### config.mk
export PLATFORM = ihp-sg13g2
export DESIGN_NAME = paralelo_serial_tx_flat
export DESIGN_NICKNAME = d
export VERILOG_FILES = /design/src/rtl/pst_pkg.sv /design/src/rtl/pst_if.sv /design/src/rtl/pst_shift_reg.sv /design/src/rtl/paralelo_serial_tx.sv /design/src/flat_wrapper.sv
export SDC_FILE = /design/constraint.sdc
export NUM_CORES = 1
export LEC_CHECK = 0
export ABC_CLOCK_PERIOD_IN_PS = 1400
export BUFFER_PORTS_ARGS = -buffer_cell sg13g2_buf_2
export CAP_MARGIN = 20
export CORE_AREA = 18 18 81 84
export CTS_BUF_LIST = sg13g2_buf_8
export DETAILED_ROUTE_END_ITERATION = 10
export DIE_AREA = 0 0 99 102
export GPL_TIMING_DRIVEN = 0
export HOLD_SLACK_MARGIN = 0.02
export PLACE_DENSITY = 0.76
export SYNTH_ARGS = -nofsm -noshare
export SYNTH_HDL_FRONTEND = slang
export SYNTH_HIERARCHICAL = 1
export SYNTH_SLANG_ARGS = --single-unit
export TNS_END_PERCENT = 100
### constraint.sdc
create_clock -name clk_32f -period 1.4 [get_ports clk_32f]
set_input_delay 0.07 -clock clk_32f [delete_from_list [all_inputs] [get_ports clk_32f]]
set_output_delay 0.07 -clock clk_32f [all_outputs]
set_load 0.05 [all_outputs]
### src/rtl/pst_pkg.sv
// Shared symbol definitions for the serial link (transmitter and receiver side).
package pst_pkg;

    localparam int SYM_W = 8;
    localparam int CNT_W = $clog2(SYM_W);

    localparam logic [SYM_W-1:0] COM_SYM_DEF  = 8'hBC;
    localparam logic [SYM_W-1:0] IDLE_SYM_DEF = 8'h7C;

    typedef enum logic {
        INIT,
        ACTIVE
    } pst_state_e;

endpackage

### src/rtl/pst_if.sv
// Byte-wide valid/ready port feeding the serial transmitter.
interface pst_if;
    import pst_pkg::*;

    logic [SYM_W-1:0] data_in;
    logic             valid_in;
    logic             ready_out;

    modport master (output data_in, output valid_in, input ready_out);
    modport slave  (input data_in, input valid_in, output ready_out);

endinterface

### src/rtl/pst_shift_reg.sv
// MSB-first symbol shifter: reloads every SYM_W clocks, shifts left otherwise.
module pst_shift_reg
    import pst_pkg::*;
(
    input  logic             clk_i,
    input  logic             rst_i,
    input  logic [SYM_W-1:0] sym_i,
    output logic             load_o,
    output logic             data_o,
    output logic             byte_start_o
);

    localparam logic [CNT_W-1:0] LAST_BIT = CNT_W'(SYM_W - 1);

    logic [SYM_W-1:0] shreg_q, shreg_d;
    logic [CNT_W-1:0] bit_cnt_q, bit_cnt_d;

    assign load_o = (bit_cnt_q == LAST_BIT);

    always_comb begin
        shreg_d   = {shreg_q[SYM_W-2:0], 1'b0};
        bit_cnt_d = bit_cnt_q + 1'b1;
        if (load_o) begin
            shreg_d   = sym_i;
            bit_cnt_d = '0;
        end
    end

    // Counter parks on the last bit in reset so the first edge afterwards loads a symbol.
    always_ff @(posedge clk_i or posedge rst_i) begin
        if (rst_i) begin
            shreg_q   <= '0;
            bit_cnt_q <= LAST_BIT;
        end else begin
            shreg_q   <= shreg_d;
            bit_cnt_q <= bit_cnt_d;
        end
    end

    assign data_o       = shreg_q[SYM_W-1];
    assign byte_start_o = (bit_cnt_q == '0) && !rst_i;

endmodule

### src/rtl/paralelo_serial_tx.sv
// Parallel-to-serial link transmitter: COM alignment burst, then data or IDLE fill.
// Optional build macro PST_BYTE_CNT_EN adds the tx_byte_count output.
module paralelo_serial_tx
    import pst_pkg::*;
#(
    parameter logic [SYM_W-1:0] COM_SYM   = COM_SYM_DEF,
    parameter logic [SYM_W-1:0] IDLE_SYM  = IDLE_SYM_DEF,
    parameter int               COM_COUNT = 4
) (
    input  logic    clk_32f,
    input  logic    reset,
    pst_if.slave    tx_if,
    output logic    data_out,
    output logic    byte_start,
    output logic    active_out,
    output logic    idle_out
`ifdef PST_BYTE_CNT_EN
    ,
    output logic [15:0] tx_byte_count
`endif
);

    localparam logic [3:0] COM_LAST = 4'(COM_COUNT - 1);

    pst_state_e       state_q, state_d;
    logic [3:0]       com_cnt_q, com_cnt_d;
    logic [SYM_W-1:0] buf_q, buf_d;
    logic             buf_full_q, buf_full_d;
    logic             idle_q, idle_d;
    logic             active_q, active_d;
    logic [SYM_W-1:0] sym_d;
    logic             load;
    logic             accept;

    assign tx_if.ready_out = !buf_full_q;
    assign accept          = tx_if.valid_in && !buf_full_q;

    pst_shift_reg u_shift (
        .clk_i        (clk_32f),
        .rst_i        (reset),
        .sym_i        (sym_d),
        .load_o       (load),
        .data_o       (data_out),
        .byte_start_o (byte_start)
    );

    // Accept and drain are exclusive: one needs an empty buffer, the other a full one.
    always_comb begin
        state_d    = state_q;
        com_cnt_d  = com_cnt_q;
        buf_d      = buf_q;
        buf_full_d = buf_full_q;
        idle_d     = idle_q;
        active_d   = active_q;
        sym_d      = COM_SYM;

        if (accept) begin
            buf_d      = tx_if.data_in;
            buf_full_d = 1'b1;
        end

        case (state_q)
            INIT: begin
                if (load) begin
                    if (com_cnt_q == COM_LAST) state_d = ACTIVE;
                    else                       com_cnt_d = com_cnt_q + 4'd1;
                end
            end
            ACTIVE: begin
                sym_d = buf_full_q ? buf_q : IDLE_SYM;
                if (load) begin
                    active_d = 1'b1;
                    if (buf_full_q) begin
                        buf_full_d = 1'b0;
                        idle_d     = 1'b0;
                    end else begin
                        idle_d     = 1'b1;
                    end
                end
            end
            default: state_d = INIT;
        endcase
    end

    always_ff @(posedge clk_32f or posedge reset) begin
        if (reset) begin
            state_q    <= INIT;
            com_cnt_q  <= '0;
            buf_q      <= '0;
            buf_full_q <= 1'b0;
            idle_q     <= 1'b0;
            active_q   <= 1'b0;
        end else begin
            state_q    <= state_d;
            com_cnt_q  <= com_cnt_d;
            buf_q      <= buf_d;
            buf_full_q <= buf_full_d;
            idle_q     <= idle_d;
            active_q   <= active_d;
        end
    end

    assign active_out = active_q;
    assign idle_out   = idle_q;

`ifdef PST_BYTE_CNT_EN
    logic [15:0] byte_cnt_q, byte_cnt_d;

    // Only bytes drained from the holding buffer count; wraps naturally at 16 bits.
    always_comb begin
        byte_cnt_d = byte_cnt_q;
        if (state_q == ACTIVE && load && buf_full_q) byte_cnt_d = byte_cnt_q + 16'd1;
    end

    always_ff @(posedge clk_32f or posedge reset) begin
        if (reset) byte_cnt_q <= '0;
        else       byte_cnt_q <= byte_cnt_d;
    end

    assign tx_byte_count = byte_cnt_q;
`endif

endmodule

### src/flat_wrapper.sv
// flat-port wrapper written by rule: the top's interface ports become plain ports
module paralelo_serial_tx_flat import pst_pkg::*;
#(
    parameter logic [SYM_W-1:0] COM_SYM   = COM_SYM_DEF,
    parameter logic [SYM_W-1:0] IDLE_SYM  = IDLE_SYM_DEF,
    parameter int               COM_COUNT = 4
)
  (clk_32f, reset, data_out, byte_start, active_out, idle_out, tx_if_data_in, tx_if_valid_in, tx_if_ready_out);
  pst_if tx_if_i ();
  input  logic clk_32f;
  input  logic reset;
  output logic data_out;
  output logic byte_start;
  output logic active_out;
  output logic idle_out;
  input wire logic [$bits(tx_if_i.data_in)-1:0] tx_if_data_in;
  input wire logic [$bits(tx_if_i.valid_in)-1:0] tx_if_valid_in;
  output wire logic [$bits(tx_if_i.ready_out)-1:0] tx_if_ready_out;
  assign tx_if_i.data_in = tx_if_data_in;
  assign tx_if_i.valid_in = tx_if_valid_in;
  assign tx_if_ready_out = tx_if_i.ready_out;
  paralelo_serial_tx #(.COM_SYM(COM_SYM), .IDLE_SYM(IDLE_SYM), .COM_COUNT(COM_COUNT)) u_core (.clk_32f(clk_32f), .reset(reset), .tx_if(tx_if_i), .data_out(data_out), .byte_start(byte_start), .active_out(active_out), .idle_out(idle_out));
endmodule
==> flow_summary.toml, run 1 <==
[power_and_ir_drop]
switching_power_mw = 0.285
part_of_the_total_power_dissipated_in_combinational_logic_pct = 8.7
leak_pwr_nw = 118
swShare_pct = 15.5
power.density_cell_area_nw_per_um2 = 778
irDropWorstVdd_v = 0.00324
total_power_mw = 1.84
p_int_mw = 1.55
clockPowerShare_pct = 24.0
power.sequential.fraction_pct = 67.4

[placed_design]
dp.final_hpwl_um = 2280
dp_slack_ns = 0.241
number_of_i_o_port_buffers = 15
gp_routability_congestion = 0.470

[cts]
cts-root-buf = "sg13g2_buf_8"
cts_tree = "built"
cts_hold_repair.buffers = 0
cts_sinks = 27
post-cts-setup-buffer-count = 0
cts_htree_levels = 2
clock_latency_ns = 0.14
ctsResizeCount = 0
cts_inserted_buffers = 5
cts.reportedPaths.clkPinSlew_ns = 0.03
max-clock-path-buffers = 2

[floorplanning]
start_util_pct = 51.1
nWellTaps = 0
coreArea_um2 = 4010
num_io_pins = 16
placementRows = 17
die_area_um2 = 10100
die_h_um = 102
die_width_um = 99

[timing]
fmax_mhz = 857
finalMaxSlewViolations = 0
finalCriticalPeriod_ns = 1.17
fanout_violations = 0
fin_worst_skew_ns = 0.00118
post-route-period-util_pct = 83.3
post_layout_worst_setup_margin_ns = 0.233
post_route_setup_tns_ns = 0
actual_slew_at_the_worst_max_slew_pin_ns = 0.219
timing.max_slew.rel_slack_pct = 91.3
rsz0062_at_grt = "false"
setup_viol = 0
finalHoldViolCount = 0

[drt]
detail_route.wl_per_cell_um = 25.0
drtAntennaViolNets = 0
post-route-drc-count = 0
first_pass_iters = 3
vias = 700
viasPerCell = 6.03
detailedRoute.firstIterationViolations = 33
drt-total-wl_um = 2900

[critical_path]
worst_setup_path_start_kind = "flop"
critical_path_required_ns = 1.42
cpLargestDelayFamily = "simple AND/OR/NAND/NOR gates"
cp_cell_sequence = "nor3_2 > buf_8 > buf_1 > nor2b_2 > nand4_1 > xnor2_1"
worst_setup_path_end_kind = "flop"
crit_path_max_incr_delay_ns = 0.21
path_max_fanout = 8
worst-setup-path-type = "flop to flop"
arrival_ns = 1.19
critPathSlowestCell = "sg13g2_dfrbpq_1"
crit_buf_inv = 2

[layout]
fraction_of_final_layout_cells_sized_beyond_drive_strength_1_pct = 21.6
fillerInstances = 203
antenna-diode-count = 0
layout-area-overhead-vs-synth_pct = 15.5
num-nets-final = 128

[global_route]
globalRoute.totalOverflow = 0
grt_antenna_before_repair = 0
routing_usage_on_metal3_pct = 7.66
first_global_vias = 801
all_layer_gr_usage_pct = 4.32
grt_max_degree = 9
first_pass_grt_wire_length_um = 4740
metal2_usage_pct = 9.78
metal4_usage_pct = 0
grt.busiest_layer = "Metal2"

[synthesis]
leading_cell_types_by_count_after_synthesis = "sg13g2_dfrbpq_1 (27), sg13g2_mux2_1 (16), sg13g2_inv_1 (5), sg13g2_o21ai_1 (5)"
ys_ff_latch = 27
synthesis.nets = 98
postSynth.topFlopCell = "sg13g2_dfrbpq_1"
synth_instances = 87
synth.cell_area_um2 = 2050
ys_seq_area_share_pct = 64.6
synth.lib_cells_used.distinct = 22
yosysTopAreaCell = "sg13g2_dfrbpq_1"
post_synth_main_area_contributors = "sg13g2_dfrbpq_1 (65%), sg13g2_mux2_1 (14%), sg13g2_o21ai_1 (2.2%)"
synthDominantCellAreaShare_pct = 64.6
ys.warnings.count = 5
avgSynthCellArea_um2 = 23.5
most_used_standard_cell_by_instance_count_after_synthesis = "sg13g2_dfrbpq_1"

[outcome]
run_status = "finished clean"

[flow_run]
cap_violations = 0

[hold_path]
worst_hold_path_type = "input port to flop"
cell type report:
class | instances | area (um^2) | share of cell area (%)
buffer | 2 | 38.1 | 1.61
clock buffer | 5 | 118 | 4.98
clock inverter | 1 | 5.44 | 0.230
inverter | 5 | 27.2 | 1.15
multi-input combinational | 53 | 660 | 27.9
sequential | 27 | 1320 | 55.9
timing repair buffer | 23 | 194 | 8.21
routing by layer:
| layer | part of all wire [%] | wire length [um] |
|---|---|---|
| Metal5 | 0 | 0 |
| Metal2 | 52 | 1520 |
| Metal3 | 48 | 1380 |
| Metal4 | 0 | 0 |
worst paths after layout:
kind                                                        from                         endpoint  slack, ns  cells past startpoint
setup / recovery           u_core/u_shift/bit_cnt_q[1]$_DFF_PP1_  u_core/com_cnt_q[3]$_DFFE_PP0P_       0.23                      6
hold / removal                                  tx_if_data_in[7]      u_core/buf_q[7]$_DFFE_PP0P_       0.11                      3
setup reg to reg           u_core/u_shift/bit_cnt_q[1]$_DFF_PP1_  u_core/com_cnt_q[3]$_DFFE_PP0P_       0.23                      6
hold reg to reg                    u_core/active_out$_DFFE_PP0P_    u_core/active_out$_DFFE_PP0P_       0.28                      1
max in group asynchronous                                  reset  u_core/com_cnt_q[2]$_DFFE_PP0P_       0.71                      4
min in group asynchronous                                  reset  u_core/com_cnt_q[3]$_DFFE_PP0P_       0.15                      2
worst register-to-register path, stage delays in order (launching register included):
cell and delay [ns]:
sg13g2_dfrbpq_1 0.21, sg13g2_nor3_2 0.13, sg13g2_buf_8 0.10, sg13g2_buf_1 0.18, sg13g2_nor2b_2 0.18, sg13g2_nand4_1 0.14, sg13g2_xnor2_1 0.11
logic make-up (layout without fill, tap and decap cells):
kind of cell / count (synthesis) / count (layout) / synth area share, %
buf+inv: 7 / 36 / 3.19
xor+xnor: 2 / 2 / 1.42
compound gates: 7 / 7 / 3.28
simple gates: 28 / 28 / 13.4
flops: 27 / 27 / 64.6
mux: 16 / 16 / 14.2
power groups by stage:
stage / Combinational (mW) / Sequential [mW] / Clock, mW
finish: 0.160 / 1.24 / 0.441
global route: 0.173 / 1.25 / 0.468
CTS: 0.163 / 1.24 / 0.445
detailed placement: 0.162 / 1.25 / 0
global placement: 0.151 / 1.24 / 0
floorplan: 0.101 / 1.25 / 0
flip-flops by register name, indices dropped and copies added, names as in the netlist:
name / flops
u_core/buf_q: 8
u_core/u_shift/shreg_q: 8
u_core/com_cnt_q: 4
u_core/u_shift/bit_cnt_q: 3
u_core/active_out: 1
u_core/buf_full_q: 1
u_core/idle_out: 1
u_core/state_q: 1
metrics by stage:
step	instances	util, %	instance area [um^2]	hold WS [ns]
after floorplan	87	-	2050	0.166
after global placement	102	54.5	2180	0.239
after CTS	116	59.0	2370	0.106
after global routing	116	59.0	2370	0.109
final	116	59.0	2370	0.107
after detailed placement	110	55.9	2240	0.255
layout by cell type (no fill, tap or decap), types with 2 or more instances in the layout:
cell and instances:
sg13g2_and3_1 2, sg13g2_and2_1 2, sg13g2_nand2b_1 4, sg13g2_xnor2_1 2
sg13g2_nor2_1 3, sg13g2_inv_1 6, sg13g2_or2_1 4, sg13g2_buf_2 15
sg13g2_nand2_1 4, sg13g2_nand4_1 2, sg13g2_buf_1 8, sg13g2_buf_8 6
sg13g2_o21ai_1 5, sg13g2_dfrbpq_1 27, sg13g2_nor2b_1 2, sg13g2_mux2_1 16
No activity file was read; power rests on OpenSTA's default activity.
==> run 2: changes to the inputs <==
ABC_CLOCK_PERIOD_IN_PS = 940   (was 1400)
CORE_AREA = not set   (was 18 18 81 84)
CORE_UTILIZATION = 51   (was not set)
DIE_AREA = not set   (was 0 0 99 102)
PLACE_DENSITY = 0.78   (was 0.76)
clock period = 0.94 ns   (was 1.4 ns; I/O delays follow)
==> run 2 against run 1 <==
  * Clock skew about the same
  * Clock power grew 47%
  * Sequential share of layout area is 0.70 points lower
  * Maximum frequency rose by 29%
  * Total power up 49%
  * First-iteration DRC count grew 27%
  * Worst hold slack got worse by 0.017 ns
==> flow_summary.toml, run 2 (synthesis gave the netlist of run 1 again) <==
[critical_path]
arrival_ns = 0.93
critical_path_required_ns = 0.97
path_max_fanout = 4
worst_setup_path_end_kind = "flop"
r2r_setup_slack_ns = 0.04
worst_setup_path_start_kind = "flop"
worst-setup-path-type = "flop to flop"
ff2ff_path_depth = 5

[global_route]
first_pass_grt_wire_length_um = 4720
all_layer_gr_usage_pct = 4.76
globalRoute.totalOverflow = 0
grt_max_degree = 9
first_global_vias = 772
grt_antenna_before_repair = 0

[drt]
drt-total-wl_um = 2850
vias = 689
viasPerCell = 5.79
post-route-drc-count = 0
detail_route.wl_per_cell_um = 23.9
drtAntennaViolNets = 0
first_pass_iters = 3
detailedRoute.firstIterationViolations = 42

[timing]
rsz0062_at_grt = "true"
finalHoldViolCount = 0
post_route_setup_tns_ns = 0
fanout_violations = 0
finalMaxSlewViolations = 0
finalCriticalPeriod_ns = 0.903
setup_viol = 0
timing.max_slew.rel_slack_pct = 91.1
actual_slew_at_the_worst_max_slew_pin_ns = 0.224
fmax_mhz = 1110
post-route-period-util_pct = 96.1
fin_worst_skew_ns = 0.00145

[cts]
max-clock-path-buffers = 2
cts_tree = "built"
cts-root-buf = "sg13g2_buf_8"
cts.reportedPaths.clkPinSlew_ns = 0.03
cts_inserted_buffers = 5
cts_hold_repair.buffers = 0
clock_latency_ns = 0.14
cts_htree_levels = 2
cts_sinks = 27

[floorplanning]
start_util_pct = 53.9
die_width_um = 98.4
die_area_um2 = 9680
coreArea_um2 = 3800
die_h_um = 98.4
placementRows = 16
nWellTaps = 0
num_io_pins = 16

[placed_design]
numPlacedInstances = 110
dp.final_hpwl_um = 2160
gp_routability_congestion = 0.473
number_of_i_o_port_buffers = 15

[power_and_ir_drop]
power.density_cell_area_nw_per_um2 = 1140
leak_pwr_nw = 102
irDropWorstVdd_v = 0.00714

[flow_run]
cap_violations = 0

[layout]
antenna-diode-count = 0
most-common-layout-cells = "sg13g2_dfrbpq_1 (24), sg13g2_buf_2 (16), sg13g2_mux2_1 (16)"
layout-area-overhead-vs-synth_pct = 17.4
fraction_of_final_layout_cells_sized_beyond_drive_strength_1_pct = 26.1
fin_cells = 119
num-nets-final = 131
finish.utilization_pct = 63.3
layout.cells.most_common = "sg13g2_dfrbpq_1"
fillerInstances = 191
reg.largest.list = "u_core/buf_q x8, u_core/u_shift/shreg_q x8, u_core/com_cnt_q x4"

[hold_path]
worst_hold_path_type = "input port to flop"
min_path_cells = 3

[outcome]
run_status = "finished clean"
==> run 2: changes by cell type in the layout (fill, tap and decap cells not counted) <==
cell and change:
sg13g2_nand2_2 +1, sg13g2_dfrbpq_1 -3, sg13g2_buf_2 +1, sg13g2_buf_1 +1, sg13g2_buf_4 +1, sg13g2_dfrbpq_2 +3, sg13g2_nand2_1 -1
==> run 2: path summary, 6_finish.rpt <==
path                                                  startpoint                              end
setup / recovery           u_core/u_shift/bit_cnt_q[0]$_DFF_PP1_  u_core/com_cnt_q[2]$_DFFE_PP0P_
hold / removal                                  tx_if_data_in[7]      u_core/buf_q[7]$_DFFE_PP0P_
setup reg to reg           u_core/u_shift/bit_cnt_q[0]$_DFF_PP1_  u_core/com_cnt_q[2]$_DFFE_PP0P_
hold reg to reg                    u_core/active_out$_DFFE_PP0P_    u_core/active_out$_DFFE_PP0P_
max in group asynchronous                                  reset  u_core/com_cnt_q[2]$_DFFE_PP0P_
min in group asynchronous                                  reset         u_core/state_q$_DFF_PP0_
==> run 2: where the power goes <==
part / switching [mW] / total [mW] / internal [mW]
combinational: 0.105 / 0.238 / 0.133
clock: 0.254 / 0.650 / 0.396
sequential: 0.0532 / 1.85 / 1.79
total: 0.412 / 2.73 / 2.32
==> run 2: metrics by stage <==
step / worst slack (ns) / hold slack, ns / total power, mW / instance area [um^2]
finish: 0.0368 / 0.0904 / 2.73 / 2410
global route: -0.0276 / 0.0905 / 2.83 / 2410
CTS: 0.00132 / 0.0845 / 2.75 / 2370
detailed placement: -0.215 / 0.235 / 2.10 / 2240
global placement: 0.00643 / 0.215 / 2.08 / 2180
floorplan: 0.0474 / 0.143 / 2.02 / 2050
==> run 2: repair_timing <==
| action | CTS | global route |
|---|---|---|
| endpoints found under the setup margin | 14 | 7 |
| pin swaps | 3 | 1 |
| cloned | 0 | 0 |
| setup buffers | 1 | 3 |
| resized for setup | 7 | 3 |
==> run 2: routing by layer <==
metal / routed length [um] / share of wire (%) / global-route usage (%) / up-vias
Metal2: 1620 / 57 / 12.3 / 304
Metal1: - / - / - / 385
Metal3: 1220 / 43 / 7.31 / 0
Metal5: 0 / 0 / 0 / -
Metal4: 0 / 0 / 0 / 0
==> run 2: layout make-up <==
cell class / count / area, um^2 / area share [%]
Sequential cell: 27 / 1330 / 55.2
Multi-Input combinational cell: 53 / 664 / 27.6
Timing Repair Buffer: 27 / 249 / 10.3
Clock buffer: 5 / 118 / 4.90
Inverter: 5 / 27.2 / 1.13
Buffer: 1 / 14.5 / 0.603
Clock inverter: 1 / 5.44 / 0.226
==> run 2: critical path, stage by stage, from the launching register on <==
cell and delay (ns):
sg13g2_dfrbpq_2 0.20, sg13g2_nor3_2 0.13, sg13g2_buf_8 0.11, sg13g2_nor2b_2 0.11, sg13g2_nand3_1 0.09, sg13g2_mux2_1 0.14
==> run 3: changes to the inputs <==
HOLD_SLACK_MARGIN = 0.15   (was 0.02)
SETUP_SLACK_MARGIN = 0.5   (was not set)
==> run 3 against run 2 <==
  * The flow now finishes with violations (negative setup slack)
  * Critical path depth up 1
  * Worst hold slack worse by 0.0029 ns
  * Total power up 4.6%
  * Register-to-register slack worse by 0.07 ns
  * Wire length up 17%
  * Sequential share of layout area down 7.5 points
  * Combinational power up 38%
  * Sequential power about the same
  * Final area up 16%
  * Global-route usage up 0.68 points
  * Clock-buffer cell count unchanged
  * Critical path type unchanged
  * Critical endpoint is now u_core/com_cnt_q[3]$_DFFE_PP0P_
  * Highest routed layer is now Metal4
==> flow_summary.toml, run 3 (synthesis gave the netlist of run 1 again) <==
[flow_run]
cap_violations = 0

[global_route]
first_global_vias = 851
globalRoute.totalOverflow = 0
all_layer_gr_usage_pct = 5.43
grt_antenna_before_repair = 0
grt_max_degree = 9
first_pass_grt_wire_length_um = 5380

[layout]
reg.largest.list = "u_core/buf_q x8, u_core/u_shift/shreg_q x8, u_core/com_cnt_q x4"
most-common-layout-cells = "sg13g2_dfrbpq_1 (22), sg13g2_mux2_1 (16), sg13g2_buf_8 (15), sg13g2_buf_2 (15), sg13g2_buf_1 (9)"
fillerInstances = 150
num-nets-final = 143
antenna-diode-count = 0
layout.cells.most_common = "sg13g2_dfrbpq_1"
fraction_of_final_layout_cells_sized_beyond_drive_strength_1_pct = 36.1
fin_cells = 133
layout-area-overhead-vs-synth_pct = 36.2

[timing]
post_layout_worst_setup_margin_ns = -0.0367
finalMaxSlewViolations = 0
fin_worst_skew_ns = 0.00147
actual_slew_at_the_worst_max_slew_pin_ns = 0.232
worst_hold_slack_ns = 0.0876
fmax_mhz = 1020
timing.max_slew.rel_slack_pct = 90.8
fanout_violations = 0
post-route-period-util_pct = 104
rsz0062_at_grt = "true"
setup_viol = 3
finalHoldViolCount = 0
finalCriticalPeriod_ns = 0.977
post_route_setup_tns_ns = -0.0555

[floorplanning]
die_area_um2 = 9680
die_width_um = 98.4
coreArea_um2 = 3800
nWellTaps = 0
num_io_pins = 16
placementRows = 16
start_util_pct = 53.9
die_h_um = 98.4

[critical_path]
arrival_ns = 1.00
worst-setup-path-type = "flop to flop"
worst_r2r_startpoint = "u_core/u_shift/bit_cnt_q[1]$_DFF_PP1_"
worst_setup_path_start_kind = "flop"
critical_path_required_ns = 0.96
worst_setup_path_end_kind = "flop"
critical_path.startpoint = "u_core/u_shift/bit_cnt_q[1]$_DFF_PP1_"
path_max_fanout = 3

[cts]
clock_latency_ns = 0.14
cts.reportedPaths.clkPinSlew_ns = 0.03
max-clock-path-buffers = 2
cts_inserted_buffers = 5
cts_tree = "built"
cts-root-buf = "sg13g2_buf_8"
cts_htree_levels = 2
cts_sinks = 27

[drt]
detail_route.wl_per_cell_um = 24.9
drtAntennaViolNets = 0
vias = 765
first_pass_iters = 4
dr_wl_metal4_um = 99
wirelength_metal2_um = 1810
viasPerCell = 5.75
drt-total-wl_um = 3320
detailedRoute.firstIterationViolations = 43
post-route-drc-count = 0
wl_metal3_um = 1410

[placed_design]
number_of_i_o_port_buffers = 15
dp.final_hpwl_um = 2140
numPlacedInstances = 110
gp_routability_congestion = 0.478

[power_and_ir_drop]
power.density_cell_area_nw_per_um2 = 1020
total_power_mw = 2.86
leak_pwr_nw = 92.2
irDropWorstVdd_v = 0.00769

[hold_path]
hold_path.startpoint = "tx_if_data_in[7]"
worst_hold_path_type = "input port to flop"

[outcome]
run_status = "complete, but fails checks"
failed_checks = "negative setup slack"
-- run 3: routing by layer --
layer / vias up / share of wire [%] / GRT usage [%]
Metal3: 19 / 42 / 8.43
Metal2: 335 / 55 / 13.8
Metal1: 411 / - / -
Metal5: - / 0 / 0
Metal4: 0 / 3.0 / 0.156
-- run 3: report_power, final --
part | internal, mW | switching [mW]
clock | 0.403 | 0.273
sequential | 1.79 | 0.0600
combinational | 0.204 | 0.124
-- run 3: per-stage QoR --
step / instance area, um^2 / util, % / setup slack (ns)
6_report: 2790 / 73.4 / -0.0367
5_1_grt: 2790 / 73.4 / -0.104
4_1_cts: 2740 / 72.1 / -0.0128
3_5_place_dp: 2260 / 59.4 / -0.181
3_3_place_gp: 2200 / 57.9 / 0.0465
2_1_floorplan: 2070 / - / 0.0851
-- run 3: cell type report --
class	instances	area, um^2	share of cell area, %
buffer	2	38.1	1.37
multi-input combinational	53	664	23.8
sequential	27	1330	47.7
timing repair buffer	38	579	20.7
inverter	5	43.5	1.56
clock inverter	3	16.3	0.585
clock buffer	5	118	4.23
-- run 3: final timing paths --
path / end / slack, ns / cells after the start
hold reg to reg: u_core/state_q$_DFF_PP0_ / 0.29 / 1
max in group asynchronous: u_core/com_cnt_q[1]$_DFFE_PP0P_ / 0.53 / 4
min in group asynchronous: u_core/state_q$_DFF_PP0_ / 0.11 / 2
setup / recovery: u_core/com_cnt_q[3]$_DFFE_PP0P_ / -0.04 / 6
hold / removal: u_core/buf_q[7]$_DFFE_PP0P_ / 0.09 / 3
setup reg to reg: u_core/com_cnt_q[3]$_DFFE_PP0P_ / -0.04 / 6
-- run 3: worst max-delay path: stages, from the launching register on --
cell and delay, ns:
sg13g2_dfrbpq_2 0.19, sg13g2_nor3_2 0.12, sg13g2_buf_8 0.10, sg13g2_buf_16 0.06
sg13g2_nor2b_2 0.12, sg13g2_nand4_1 0.15, sg13g2_xnor2_1 0.12
-- run 3: what timing repair did --
item / in CTS / in global routing
setup buffers: 12 / 3
cloned: 0 / 0
endpoints found under the setup margin: 38 / 32
pin swaps: 2 / 2
hold endpoints to repair: 9 / 9
resized for setup: 36 / 5
